**config.mk**
```make
export PLATFORM = asap7
export DESIGN_NAME = alu_serial_seq
export DESIGN_NICKNAME = d
export VERILOG_FILES = /design/src/rtl/alu_serial_seq.sv
export SDC_FILE = /design/constraint.sdc
export NUM_CORES = 1
export LEC_CHECK = 0
export BUFFER_PORTS_ARGS = -buffer_cell BUFx3_ASAP7_75t_R
export CORE_MARGIN = 1
export CORE_UTILIZATION = 40
export CORNER = WC
export DETAILED_ROUTE_END_ITERATION = 12
export HOLD_SLACK_MARGIN = 15.0
export SLEW_MARGIN = 20
export SYNTH_ARGS = -nofsm -noshare
export SYNTH_HDL_FRONTEND = slang
export SYNTH_SLANG_ARGS = --single-unit
```
**constraint.sdc**
```tcl
# times in ps, capacitances in fF
create_clock -name clk -period 450 [get_ports clk]
set_clock_uncertainty 20 [all_clocks]
set_input_delay 112.5 -clock clk [delete_from_list [all_inputs] [get_ports clk]]
set_output_delay 112.5 -clock clk [all_outputs]
set_load 0.5 [all_outputs]
```
**src/rtl/alu_serial_seq.sv**
```systemverilog
// alu_serial_seq
//   Bit-serial sequencer wrapped around a 1-bit alu. An accepted start
//   latches WIDTH-bit operands plus mode/opcode. Operand bits are then fed
//   LSB-first to the alu, one per clock. The per-bit result/cout returned by
//   the alu are gathered into WIDTH-bit output words.
// Ports
//   clk, reset            rising-edge clock, asynchronous active-high reset
//   start                 request, sampled only in IDLE or DONE
//   mode_in, opcode_in    alu controls for the operation
//   a_in, b_in            operands, captured on an accepted start
//   busy                  high while bits are being shifted
//   done                  one-cycle pulse, result_out/cout_out valid
//   result_out, cout_out  bit i = alu result/cout for operand bit i
//   alu_mode, alu_opcode  alu controls (0 outside SHIFT)
//   alu_ain, alu_bin      current operand bits (0 outside SHIFT)
//   alu_result, alu_cout  combinational alu outputs for the current bit
module alu_serial_seq #(
  parameter int WIDTH = 8
) (
  input  logic             clk,
  input  logic             reset,
  input  logic             start,
  input  logic [1:0]       mode_in,
  input  logic [1:0]       opcode_in,
  input  logic [WIDTH-1:0] a_in,
  input  logic [WIDTH-1:0] b_in,
  output logic             busy,
  output logic             done,
  output logic [WIDTH-1:0] result_out,
  output logic [WIDTH-1:0] cout_out,
  output logic [1:0]       alu_mode,
  output logic [1:0]       alu_opcode,
  output logic             alu_ain,
  output logic             alu_bin,
  input  logic             alu_result,
  input  logic             alu_cout
);

  localparam int CW = $clog2(WIDTH);
  localparam logic [CW-1:0] LAST = CW'(WIDTH - 1);

  typedef enum logic [1:0] {IDLE, SHIFT, DONE} state_t;

  state_t           state_q, state_d;
  logic [WIDTH-1:0] a_sh_q, a_sh_d;
  logic [WIDTH-1:0] b_sh_q, b_sh_d;
  logic [WIDTH-1:0] res_sh_q, res_sh_d;
  logic [WIDTH-1:0] cout_sh_q, cout_sh_d;
  logic [WIDTH-1:0] result_q, result_d;
  logic [WIDTH-1:0] coutw_q, coutw_d;
  logic [CW-1:0]    cnt_q, cnt_d;
  logic [1:0]       mode_q, mode_d;
  logic [1:0]       opcode_q, opcode_d;

  // Accumulators shifted right with the new bit entering at the MSB, so after
  // WIDTH shifts bit i holds the alu output for operand bit i.
  logic [WIDTH-1:0] res_nxt, cout_nxt;
  assign res_nxt  = (res_sh_q  >> 1) | {alu_result, {(WIDTH-1){1'b0}}};
  assign cout_nxt = (cout_sh_q >> 1) | {alu_cout,   {(WIDTH-1){1'b0}}};

  always_comb begin
    state_d   = state_q;
    a_sh_d    = a_sh_q;
    b_sh_d    = b_sh_q;
    res_sh_d  = res_sh_q;
    cout_sh_d = cout_sh_q;
    result_d  = result_q;
    coutw_d   = coutw_q;
    cnt_d     = cnt_q;
    mode_d    = mode_q;
    opcode_d  = opcode_q;
    case (state_q)
      SHIFT: begin
        a_sh_d    = a_sh_q >> 1;
        b_sh_d    = b_sh_q >> 1;
        res_sh_d  = res_nxt;
        cout_sh_d = cout_nxt;
        cnt_d     = cnt_q + CW'(1);
        if (cnt_q == LAST) begin
          state_d  = DONE;
          result_d = res_nxt;
          coutw_d  = cout_nxt;
        end
      end
      default: begin
        // IDLE and DONE both accept a new request; DONE otherwise drops to IDLE.
        if (state_q == DONE) state_d = IDLE;
        if (start) begin
          state_d   = SHIFT;
          a_sh_d    = a_in;
          b_sh_d    = b_in;
          mode_d    = mode_in;
          opcode_d  = opcode_in;
          cnt_d     = '0;
          res_sh_d  = '0;
          cout_sh_d = '0;
        end
      end
    endcase
  end

  always_ff @(posedge clk or posedge reset) begin
    if (reset) begin
      state_q   <= IDLE;
      a_sh_q    <= '0;
      b_sh_q    <= '0;
      res_sh_q  <= '0;
      cout_sh_q <= '0;
      result_q  <= '0;
      coutw_q   <= '0;
      cnt_q     <= '0;
      mode_q    <= '0;
      opcode_q  <= '0;
    end else begin
      state_q   <= state_d;
      a_sh_q    <= a_sh_d;
      b_sh_q    <= b_sh_d;
      res_sh_q  <= res_sh_d;
      cout_sh_q <= cout_sh_d;
      result_q  <= result_d;
      coutw_q   <= coutw_d;
      cnt_q     <= cnt_d;
      mode_q    <= mode_d;
      opcode_q  <= opcode_d;
    end
  end

  always_comb begin
    busy       = (state_q == SHIFT);
    done       = (state_q == DONE);
    alu_mode   = busy ? mode_q   : '0;
    alu_opcode = busy ? opcode_q : '0;
    alu_ain    = busy & a_sh_q[0];
    alu_bin    = busy & b_sh_q[0];
    result_out = result_q;
    cout_out   = coutw_q;
  end

endmodule

```
After elaboration in Yosys (flattened, before gate mapping)
Index checks and enable logic that the tools add are counted.

Bits in registers: 57. Bits in latches: 0. Memory bits (writable): 0. Memory bits (read-only): 0. Input bits: 25. Word-level logic and storage cells: 40. Memories kept: 0.

$add $sub $neg: 1. Multiply operators: 0. Divide/modulo/power cells: 0. Order comparisons: 0. Eq/ne operators: 4. Shift operators: 0. Multiplexer cells: 15. Bitwise operators: 5. Reduce and logical (&&, ||, !) cells: 5.

Operators by type and width (count): two-way mux 8 bit (7); bitwise OR 7 x 8 -> 8 bit (2); two-way mux 2 bit (6); two-way mux 3 bit (2); AND reduction 2 bit (3); adder 3 x 1 -> 3 bit (second input constant) (1); equality test 3 bit (second input constant) (1); nonzero test 3 bit (1); bitwise AND 1 bit (2); equality test 2 x 1 -> 1 bit (second input constant) (1); equality test 2 bit (second input constant) (1); != test 2 x 1 -> 1 bit (second input constant) (1); nonzero test 2 bit (1); NOT 1 bit (1).

Logic depth before layout (Yosys ltp)
Gate-level depths: netlist of run 1.

Word-level depth: 4. Gate-level depth with buffers: 5. Depth with buffers taken out: 3.

Worst setup path before layout of run 1
Ideal clock, no wire load.

Kind: register to output. Start: register state_q[0]. End: output port alu_ain. Data arrival time: 268.3 ps. Setup slack: 49.2 ps. Stages on the path, launching flop included: 6. Cell sequence: DFFASRHQNx1 -> INVx3 -> NAND2x1 -> BUFx3 -> BUFx4f -> NOR2x1.

Cells in the longest elaborated chain, start to end: 2.

Ends and longest elaborated chain: from (decl) (line 44) `state_t state_q, state_d;`; from (signal assigned) (line 115) `state_q <= state_d;`; equality test 2 x 1 -> 1 bit (line 129) `busy = (state_q == SHIFT);`; bitwise AND 1 bit (line 133) `alu_ain = busy & a_sh_q[0];`; to (decl) (line 33) `output logic alu_ain,`.

No other way between the ends.

Worst setup path in the final report of run 1
Start: register state_q[1]. End: output port alu_mode[0].

Cells in the longest elaborated chain, start to end: 2.

Ends and longest elaborated chain: equality test 2 x 1 -> 1 bit (line 129); two-way mux 2 bit (line 131) `alu_mode = busy ? mode_q : '0;`; to (decl) (line 31) `output logic [1:0] alu_mode,`.

No other way between the ends.

==> reports/qor.txt, run 1 <==
Tot GR Track Use - 6.86%
largest net degree at the start of global routing - 56
Reg2Reg Depth - 5
biggest cell delay along the critical path - 130 ps
design area - 51.2 µm²
Critical Path, Cell by Cell - NAND2x2 > BUFx6f > NOR2x1 > BUFx3
Crit path buffers/inverters - 2
period utilization - 104%
HPWL after DPL - 502 µm
setup TNS - -107 ps
setup violators final - 8
Die Ht - 12.2 µm
Port Buffers - 48
worst skew pair latency - 87 ps
multi-input logic area - 16.0 µm²
WS Path Type - reg -> out
critical path capture point type - primary output
initial core utilization - 40.9%
Routed Antenna Nets - 0
number of CTS-inserted buffers - 5
Pwr Density - 11600 nW/µm²
syn avg cell area - 0.145 µm²
Synth top area share - 50.2%
number of top-level pins - 49
ratio of cells with drive above 1 in the final layout - 31.7%
DRC viols - 0
Post-Syn Area - 41.5 µm²
Crit Path Max Fanout - 9
H-tree depth - 2
Vias - 2950
R2R Setup Slk - 27 ps
r2r startpoint - state_q[1]
Core Box Area - 101 µm²
Slew Limit Fails - 0
crit path launch type - flip-flop
Inserted Diodes - 0
Reg area - 20.8 µm²
Fin. Hold Viols - 0
DR vias/cell - 6.34
Worst Path Arrival - 334 ps
DRT Pass-1 Iters - 5
Clock Path Buffers - 2
Hold Worst Slack - 32.0 ps
total gr overflow - 0
Max-Cap Viols - 0
CP required - 318 ps
top cells by area, synth - DFFASRHQNx1, OA21x2, NOR2x1
DRC violation total after the first TritonRoute iteration - 82
wire per inst - 1.74 µm
Post-Place Worst Slack - 31.7 ps
post-synthesis sequential area ratio - 50.2%
clk sinks - 55
placed cell area - 48.9 µm²
Synth Register Bits - 55
outcome - complete, but fails checks
Worst R2R End - result_out[7]
Die W - 12.2 µm
Final #Nets - 417
die area - 149 µm²
P_leak - 480 nW
vias in the first global route - 2723
Design Power - 0.595 mW
Hold Crit Class - in -> async
Post-Syn Instances - 286
clock-pin slew on the worst setup and hold paths - 69 ps
fmax - 2.14 GHz
TritonCTS clock tree - built
FILL cells - 573
Std-Cell Rows - 37
Max VDD drop - 3980 µV
top cell type by total area after synthesis - DFFASRHQNx1
fin worst setup slack - -16.5 ps
Crit. Startpoint - state_q[1]
CP max stage cell - DFFASRHQNx1
failing checks - negative setup slack
CTS root buffer - BUFx2
total number of yosys warnings - 1
Area growth, synth to finish - 23.3%
first-pass GRT wire length - 1330 µm
Tmin final - 466 ps
detailed-route wire length - 807 µm
unrepaired setup endpoints after global routing - yes
delay-heaviest family, CP - flip-flops
Slew headroom - 62.5%
global placer's final weighted congestion - 0.516
Yosys cell types - 24
Tightest Pin Transition - 120 ps
sequential cells by signal, indices dropped and copies added (netlist names):
signal	count
opcode_q	2
mode_q	2
b_sh_q	8
a_sh_q	8
cout_out	8
res_sh_q	7
state_q	2
result_out	8
cnt_q	3
cout_sh_q	7
worst max path at each step:
stage / cells after the start / slack, ps / end
4_1_cts: 4 / -22 / alu_mode[0]
2_1_floorplan: 5 / 49 / alu_ain
3_3_place_gp: 4 / 34 / cout_out[0]
3_5_place_dp: 4 / 32 / result_out[5]
5_1_grt: 4 / -39 / alu_mode[0]
6_report: 4 / -16 / alu_mode[0]
synth_stat cells:
cell	n
BUFx2	14
AO31x2	1
INVx2	2
OR5x1	16
BUFx3	5
AO221x1	14
TIEHIx1	1
NOR2x1	35
DFFASRHQNx1	55
OA21x2	31
OA31x2	2
AOI211x1	1
INVx3	1
BUFx6f	3
INVx1	53
OR2x6	1
NAND2x1	3
AND3x1	15
OA211x2	6
BUFx4f	3
AND5x2	1
AND2x2	1
AO21x1	17
AOI21x1	5
timing repair:
action,4_1_cts,5_1_grt
setup buffers,5,4
resized for setup,17,1
pin swaps,1,3
hold buffers,0,1
hold endpoints to repair,0,18
setup endpoints to repair,7,24
gates cloned,2,0
cells in the final DEF (no fill, tap or decap), types with 14 or more instances in the layout:
master       synthesis  final
INVx1               53     52
DFFASRHQNx1         55     55
AO21x1              17     17
TIEHIx1              1     55
AO221x1             14     14
BUFx2               14     16
BUFx3                5     50
AND3x1              15     15
OA21x2              31     31
OR5x1               16     16
NOR2x1              35     35
tightest hold or removal path: cells and delay by family:
kind | cells | cell delay [ps]
buf+inv | 3 | 85
per-stage QoR:
stage / instances / util [%]
finish: 465 / 50.5
detailed placement: 446 / 48.2
global route: 465 / 50.5
global placement: 446 / 48.2
floorplan: 340 / -
CTS: 459 / 49.6
cell type report:
type / count / share of cell area, %
repair buffers: 70 / 13.2
clock buffers: 6 / 0.854
tie cells: 55 / 4.70
inverters: 56 / 5.12
well taps: 74 / 4.21
flip-flops and latches: 55 / 40.7
multi-input cells: 149 / 31.2
where the power goes:
part / internal [mW] / switching (mW)
Combinational: 0.180 / 0.142
Sequential: 0.196 / 0.0341
Clock: 0.0107 / 0.0321
Total: 0.386 / 0.208
logic make-up after synthesis:
group	after synthesis	synth area share, %
other	1	0.105
DFF	55	50.2
buffers and inverters	81	11.4
and+or+nand+nor	72	17.0
AOI/OAI and AO/OA	77	21.2
routing by layer:
metal  share of wire (%)  wire length [µm]  vias up  global-route usage [%]
M1                     -                 -     1111                       -
M2                    40               326     1609                    16.4
M3                    46               375      197                    13.1
M4                   9.4                76       33                    2.38
M5                   3.6                29        0                    1.88
M6                     0                 0        0                       0
M7                     0                 0        -                       0
No activity file was read; power rests on OpenSTA's default activity.
==> run 2, diff against run 1 <==
--- a/constraint.sdc
+++ b/constraint.sdc
@@ -4,3 +4,3 @@
 set_input_delay 112.5 -clock clk [delete_from_list [all_inputs] [get_ports clk]]
 set_output_delay 112.5 -clock clk [all_outputs]
-set_load 0.5 [all_outputs]
+set_load 5 [all_outputs]
==> reports/qor.txt, run 2 (synthesis gave the netlist of run 1 again) <==
Post-Place Worst Slack - 25.1 ps
number of CTS-inserted buffers - 5
period utilization - 109%
largest net degree at the start of global routing - 56
DRC viols - 0
Post-Layout Cell Count - 471
Slew Limit Fails - 0
Max-Cap Viols - 0
detailed-route wire length - 831 µm
ratio of cells with drive above 1 in the final layout - 32.7%
commonest cells after routing, fill and taps aside - DFFASRHQNx1, TIEHIx1, INVx1
dpl cells - 447
clk sinks - 55
vias in the first global route - 2791
unrepaired setup endpoints after global routing - yes
design area - 52.2 µm²
H-tree depth - 2
Slew headroom - 57.3%
Final #Nets - 421
Port Buffers - 48
P_leak - 494 nW
number of top-level pins - 49
DRC violation total after the first TritonRoute iteration - 90
placed cell area - 49.1 µm²
Die W - 12.2 µm
Inserted Diodes - 0
critical path capture point type - primary output
wire per inst - 1.76 µm
die area - 149 µm²
Worst Path Arrival - 360 ps
TritonCTS clock tree - built
DR vias/cell - 6.44
fmax - 2.03 GHz
crit path launch type - flip-flop
initial core utilization - 40.9%
worst skew pair latency - 88 ps
clock-pin slew on the worst setup and hold paths - 74 ps
Pwr Density - 13000 nW/µm²
Tot GR Track Use - 6.72%
Routed Antenna Nets - 0
Max VDD drop - 4510 µV
Area growth, synth to finish - 25.7%
Std-Cell Rows - 37
Core Box Area - 101 µm²
outcome - complete, but fails checks
total gr overflow - 0
Vias - 3032
global placer's final weighted congestion - 0.506
WS Path Type - reg -> out
Tmin final - 492 ps
R2R Setup Slk - 11 ps
CTS root buffer - BUFx2
CP required - 318 ps
Crit Path Max Fanout - 8
fin worst setup slack - -42.3 ps
DRT Pass-1 Iters - 4
Finished Core Util - 51.5%
Hold Crit Class - in -> async
HPWL after DPL - 513 µm
Fin. Hold Viols - 0
Design Power - 0.677 mW
failing checks - negative setup slack
setup violators final - 8
Clock Path Buffers - 2
first-pass GRT wire length - 1310 µm
Tightest Pin Transition - 137 ps
Die Ht - 12.2 µm
==> run 2: cell types whose count changed in the layout (fill, tap and decap cells not counted), sizes merged <==
cell	change
BUF	+4
AND5	+1
INV	+1
==> run 2: worst max-delay path: stages (launching register included) <==
cell and delay [ps]:
DFFASRHQNx1 125, NAND2x1 46, BUFx6f 41, NOR2x1 17, BUFx3 40
==> run 2: area by class of cell <==
class,instances,area [µm²]
Timing Repair Buffer,73,7.16
Tie cell,55,2.41
Fill cell,537,49.2
Sequential cell,55,20.8
Multi-Input combinational cell,150,16.2
Clock buffer,7,0.744
Inverter,56,2.62
Tap cell,74,2.16
Clock inverter,1,0.0729
==> run 2: path summary, 6_finish.rpt <==
path | start | to | cells past startpoint
min in group clk | a_in[7] | a_sh_q[7] | 2
max | state_q[1] | alu_mode[0] | 4
max reg2reg | state_q[1] | result_out[1] | 4
min reg2reg | opcode_q[0] | opcode_q[0] | 1
min | reset | cout_out[6] | 3
max in group asynchronous | reset | cout_sh_q[1] | 5
==> run 2: power breakdown <==
| part | internal, mW | switching (mW) | total [mW] |
|---|---|---|---|
| sequential | 0.196 | 0.0341 | 0.230 |
| combinational | 0.189 | 0.200 | 0.390 |
| clock | 0.0231 | 0.0348 | 0.0578 |
==> run 2: timing repair <==
item,in CTS,in global routing
resized for setup,20,2
cloned,2,1
hold endpoints to repair,0,20
setup endpoints to repair,8,23
hold buffers,0,1
pin swaps,1,2
setup buffers,7,3
==> run 2: layer usage <==
metal | GRT usage, % | routed length [µm] | up-vias
M5 | 1.66 | 26 | 0
M4 | 2.19 | 100 | 35
M6 | 0 | 0 | 0
M1 | - | - | 1125
M7 | 0 | 0 | -
M2 | 16.3 | 318 | 1653
M3 | 12.9 | 386 | 219
==> run 2: per-stage QoR <==
| step | TNS [ps] | hold slack, ps |
|---|---|---|
| after floorplan | 0 | 64.2 |
| after global placement | 0 | 66.9 |
| after detailed placement | 0 | 67.0 |
| after CTS | -288 | 35.6 |
| after global routing | -390 | 28.7 |
| final | -282 | 32.7 |
==> run 3, diff against run 2 <==
- ABC_CLOCK_PERIOD_IN_PS: unset -> 450
- GPL_TIMING_DRIVEN: unset -> 1
- SKIP_LAST_GASP: unset -> 1
==> reports/qor.txt, run 3 (synthesis gave the netlist of run 1 again) <==
Post-Layout Cell Count - 470
multi-input logic area - 16.2 µm²
die area - 149 µm²
CTS root buffer - BUFx2
Clock Path Buffers - 2
placed cell area - 49.1 µm²
Die Ht - 12.2 µm
Fin. Hold Viols - 0
DR vias/cell - 6.49
number of top-level pins - 49
failing checks - negative setup slack
Post-Place Worst Slack - 25.1 ps
biggest cell delay along the critical path - 125 ps
setup TNS - -282 ps
design area - 52.1 µm²
Worst Path Arrival - 360 ps
Tightest Pin Transition - 137 ps
Port Buffers - 48
fin worst setup slack - -42.4 ps
Pwr Density - 13000 nW/µm²
detailed-route wire length - 829 µm
crit path launch type - flip-flop
vias in the first global route - 2791
DRC viols - 0
Levels on crit path - 4
initial core utilization - 40.9%
FILL cells - 536
clk sinks - 55
P_leak - 492 nW
Hold Crit Class - in -> async
critical path capture point type - primary output
Tot GR Track Use - 6.72%
Max-Cap Viols - 0
Reg area - 20.8 µm²
Core Box Area - 101 µm²
CP max stage cell - DFFASRHQNx1
delay-heaviest family, CP - flip-flops
Routed Antenna Nets - 0
Slew headroom - 57.3%
Vias - 3049
M2 Routed Length - 320 µm
number of CTS-inserted buffers - 5
clock-pin slew on the worst setup and hold paths - 75 ps
commonest cells after routing, fill and taps aside - DFFASRHQNx1, TIEHIx1, INVx1
Design Power - 0.677 mW
DRC violation total after the first TritonRoute iteration - 76
Final #Nets - 420
outcome - complete, but fails checks
Crit Path Max Fanout - 8
largest net degree at the start of global routing - 56
ratio of cells with drive above 1 in the final layout - 32.6%
HPWL after DPL - 513 µm
Slew Limit Fails - 0
Crit. Startpoint - state_q[1]
Max VDD drop - 4510 µV
M4 Routed Length - 96 µm
dpl cells - 447
fmax - 2.03 GHz
total gr overflow - 0
global placer's final weighted congestion - 0.506
Area growth, synth to finish - 25.5%
period utilization - 109%
setup violators final - 8
Reg2Reg Depth - 4
Critical Path, Cell by Cell - NAND2x1 > BUFx6f > NOR2x1 > BUFx3
DRT Pass-1 Iters - 5
Tmin final - 492 ps
WS Path Type - reg -> out
wire length on M3 - 388 µm
unrepaired setup endpoints after global routing - yes
Inserted Diodes - 0
wire per inst - 1.76 µm
r2r startpoint - state_q[1]
first-pass GRT wire length - 1310 µm
Std-Cell Rows - 37
Die W - 12.2 µm
Hold Worst Slack - 32.6 ps
H-tree depth - 2
Crit path buffers/inverters - 2
Finished Core Util - 51.4%
CP required - 318 ps
TritonCTS clock tree - built
worst skew pair latency - 88 ps
run 3: cell count changes in the layout (fill, tap and decap cells not counted), sizes merged:
| cell | previous run | this run |
|---|---|---|
| BUF | 80 | 79 |
run 3: cell type report:
class,count,share of cell area [%]
Sequential cell,55,40.0
Multi-Input combinational cell,150,31.0
Timing Repair Buffer,72,13.6
Inverter,56,5.04
Tie cell,55,4.62
Tap cell,74,4.14
Clock buffer,7,1.43
Clock inverter,1,0.140
run 3: path summary, 6_finish.rpt:
check / end / slack (ps)
min in group clk: a_sh_q[7] / 36
min: cout_out[6] / 33
max reg2reg: result_out[1] / 14
min reg2reg: mode_q[0] / 64
max: alu_mode[0] / -42
max in group asynchronous: cout_sh_q[1] / 232
run 3: what timing repair did:
item                                    4_1_cts  5_1_grt
pin swaps                                     1        2
cloned                                        2        1
hold buffers                                  0        1
endpoints found under the setup margin        8       17
hold endpoints to repair                      0       20
setup buffers                                 7        2
gates resized for setup                      14        8
run 3: worst min-delay path: stages:
cell and delay (ps):
BUFx2 23, BUFx3 26, INVx3 40
run 3: power by group:
| group | switching [mW] | total (mW) | internal [mW] |
|---|---|---|---|
| sequential | 0.0342 | 0.230 | 0.196 |
| clock | 0.0349 | 0.0580 | 0.0231 |
| combinational | 0.200 | 0.389 | 0.189 |
| total | 0.269 | 0.677 | 0.407 |
run 3: per-layer routing:
metal,share of wire (%),global-route usage (%)
M5,2.9,1.69
M4,12,2.19
M7,0,0
M3,47,12.9
M2,39,16.3
M6,0,0
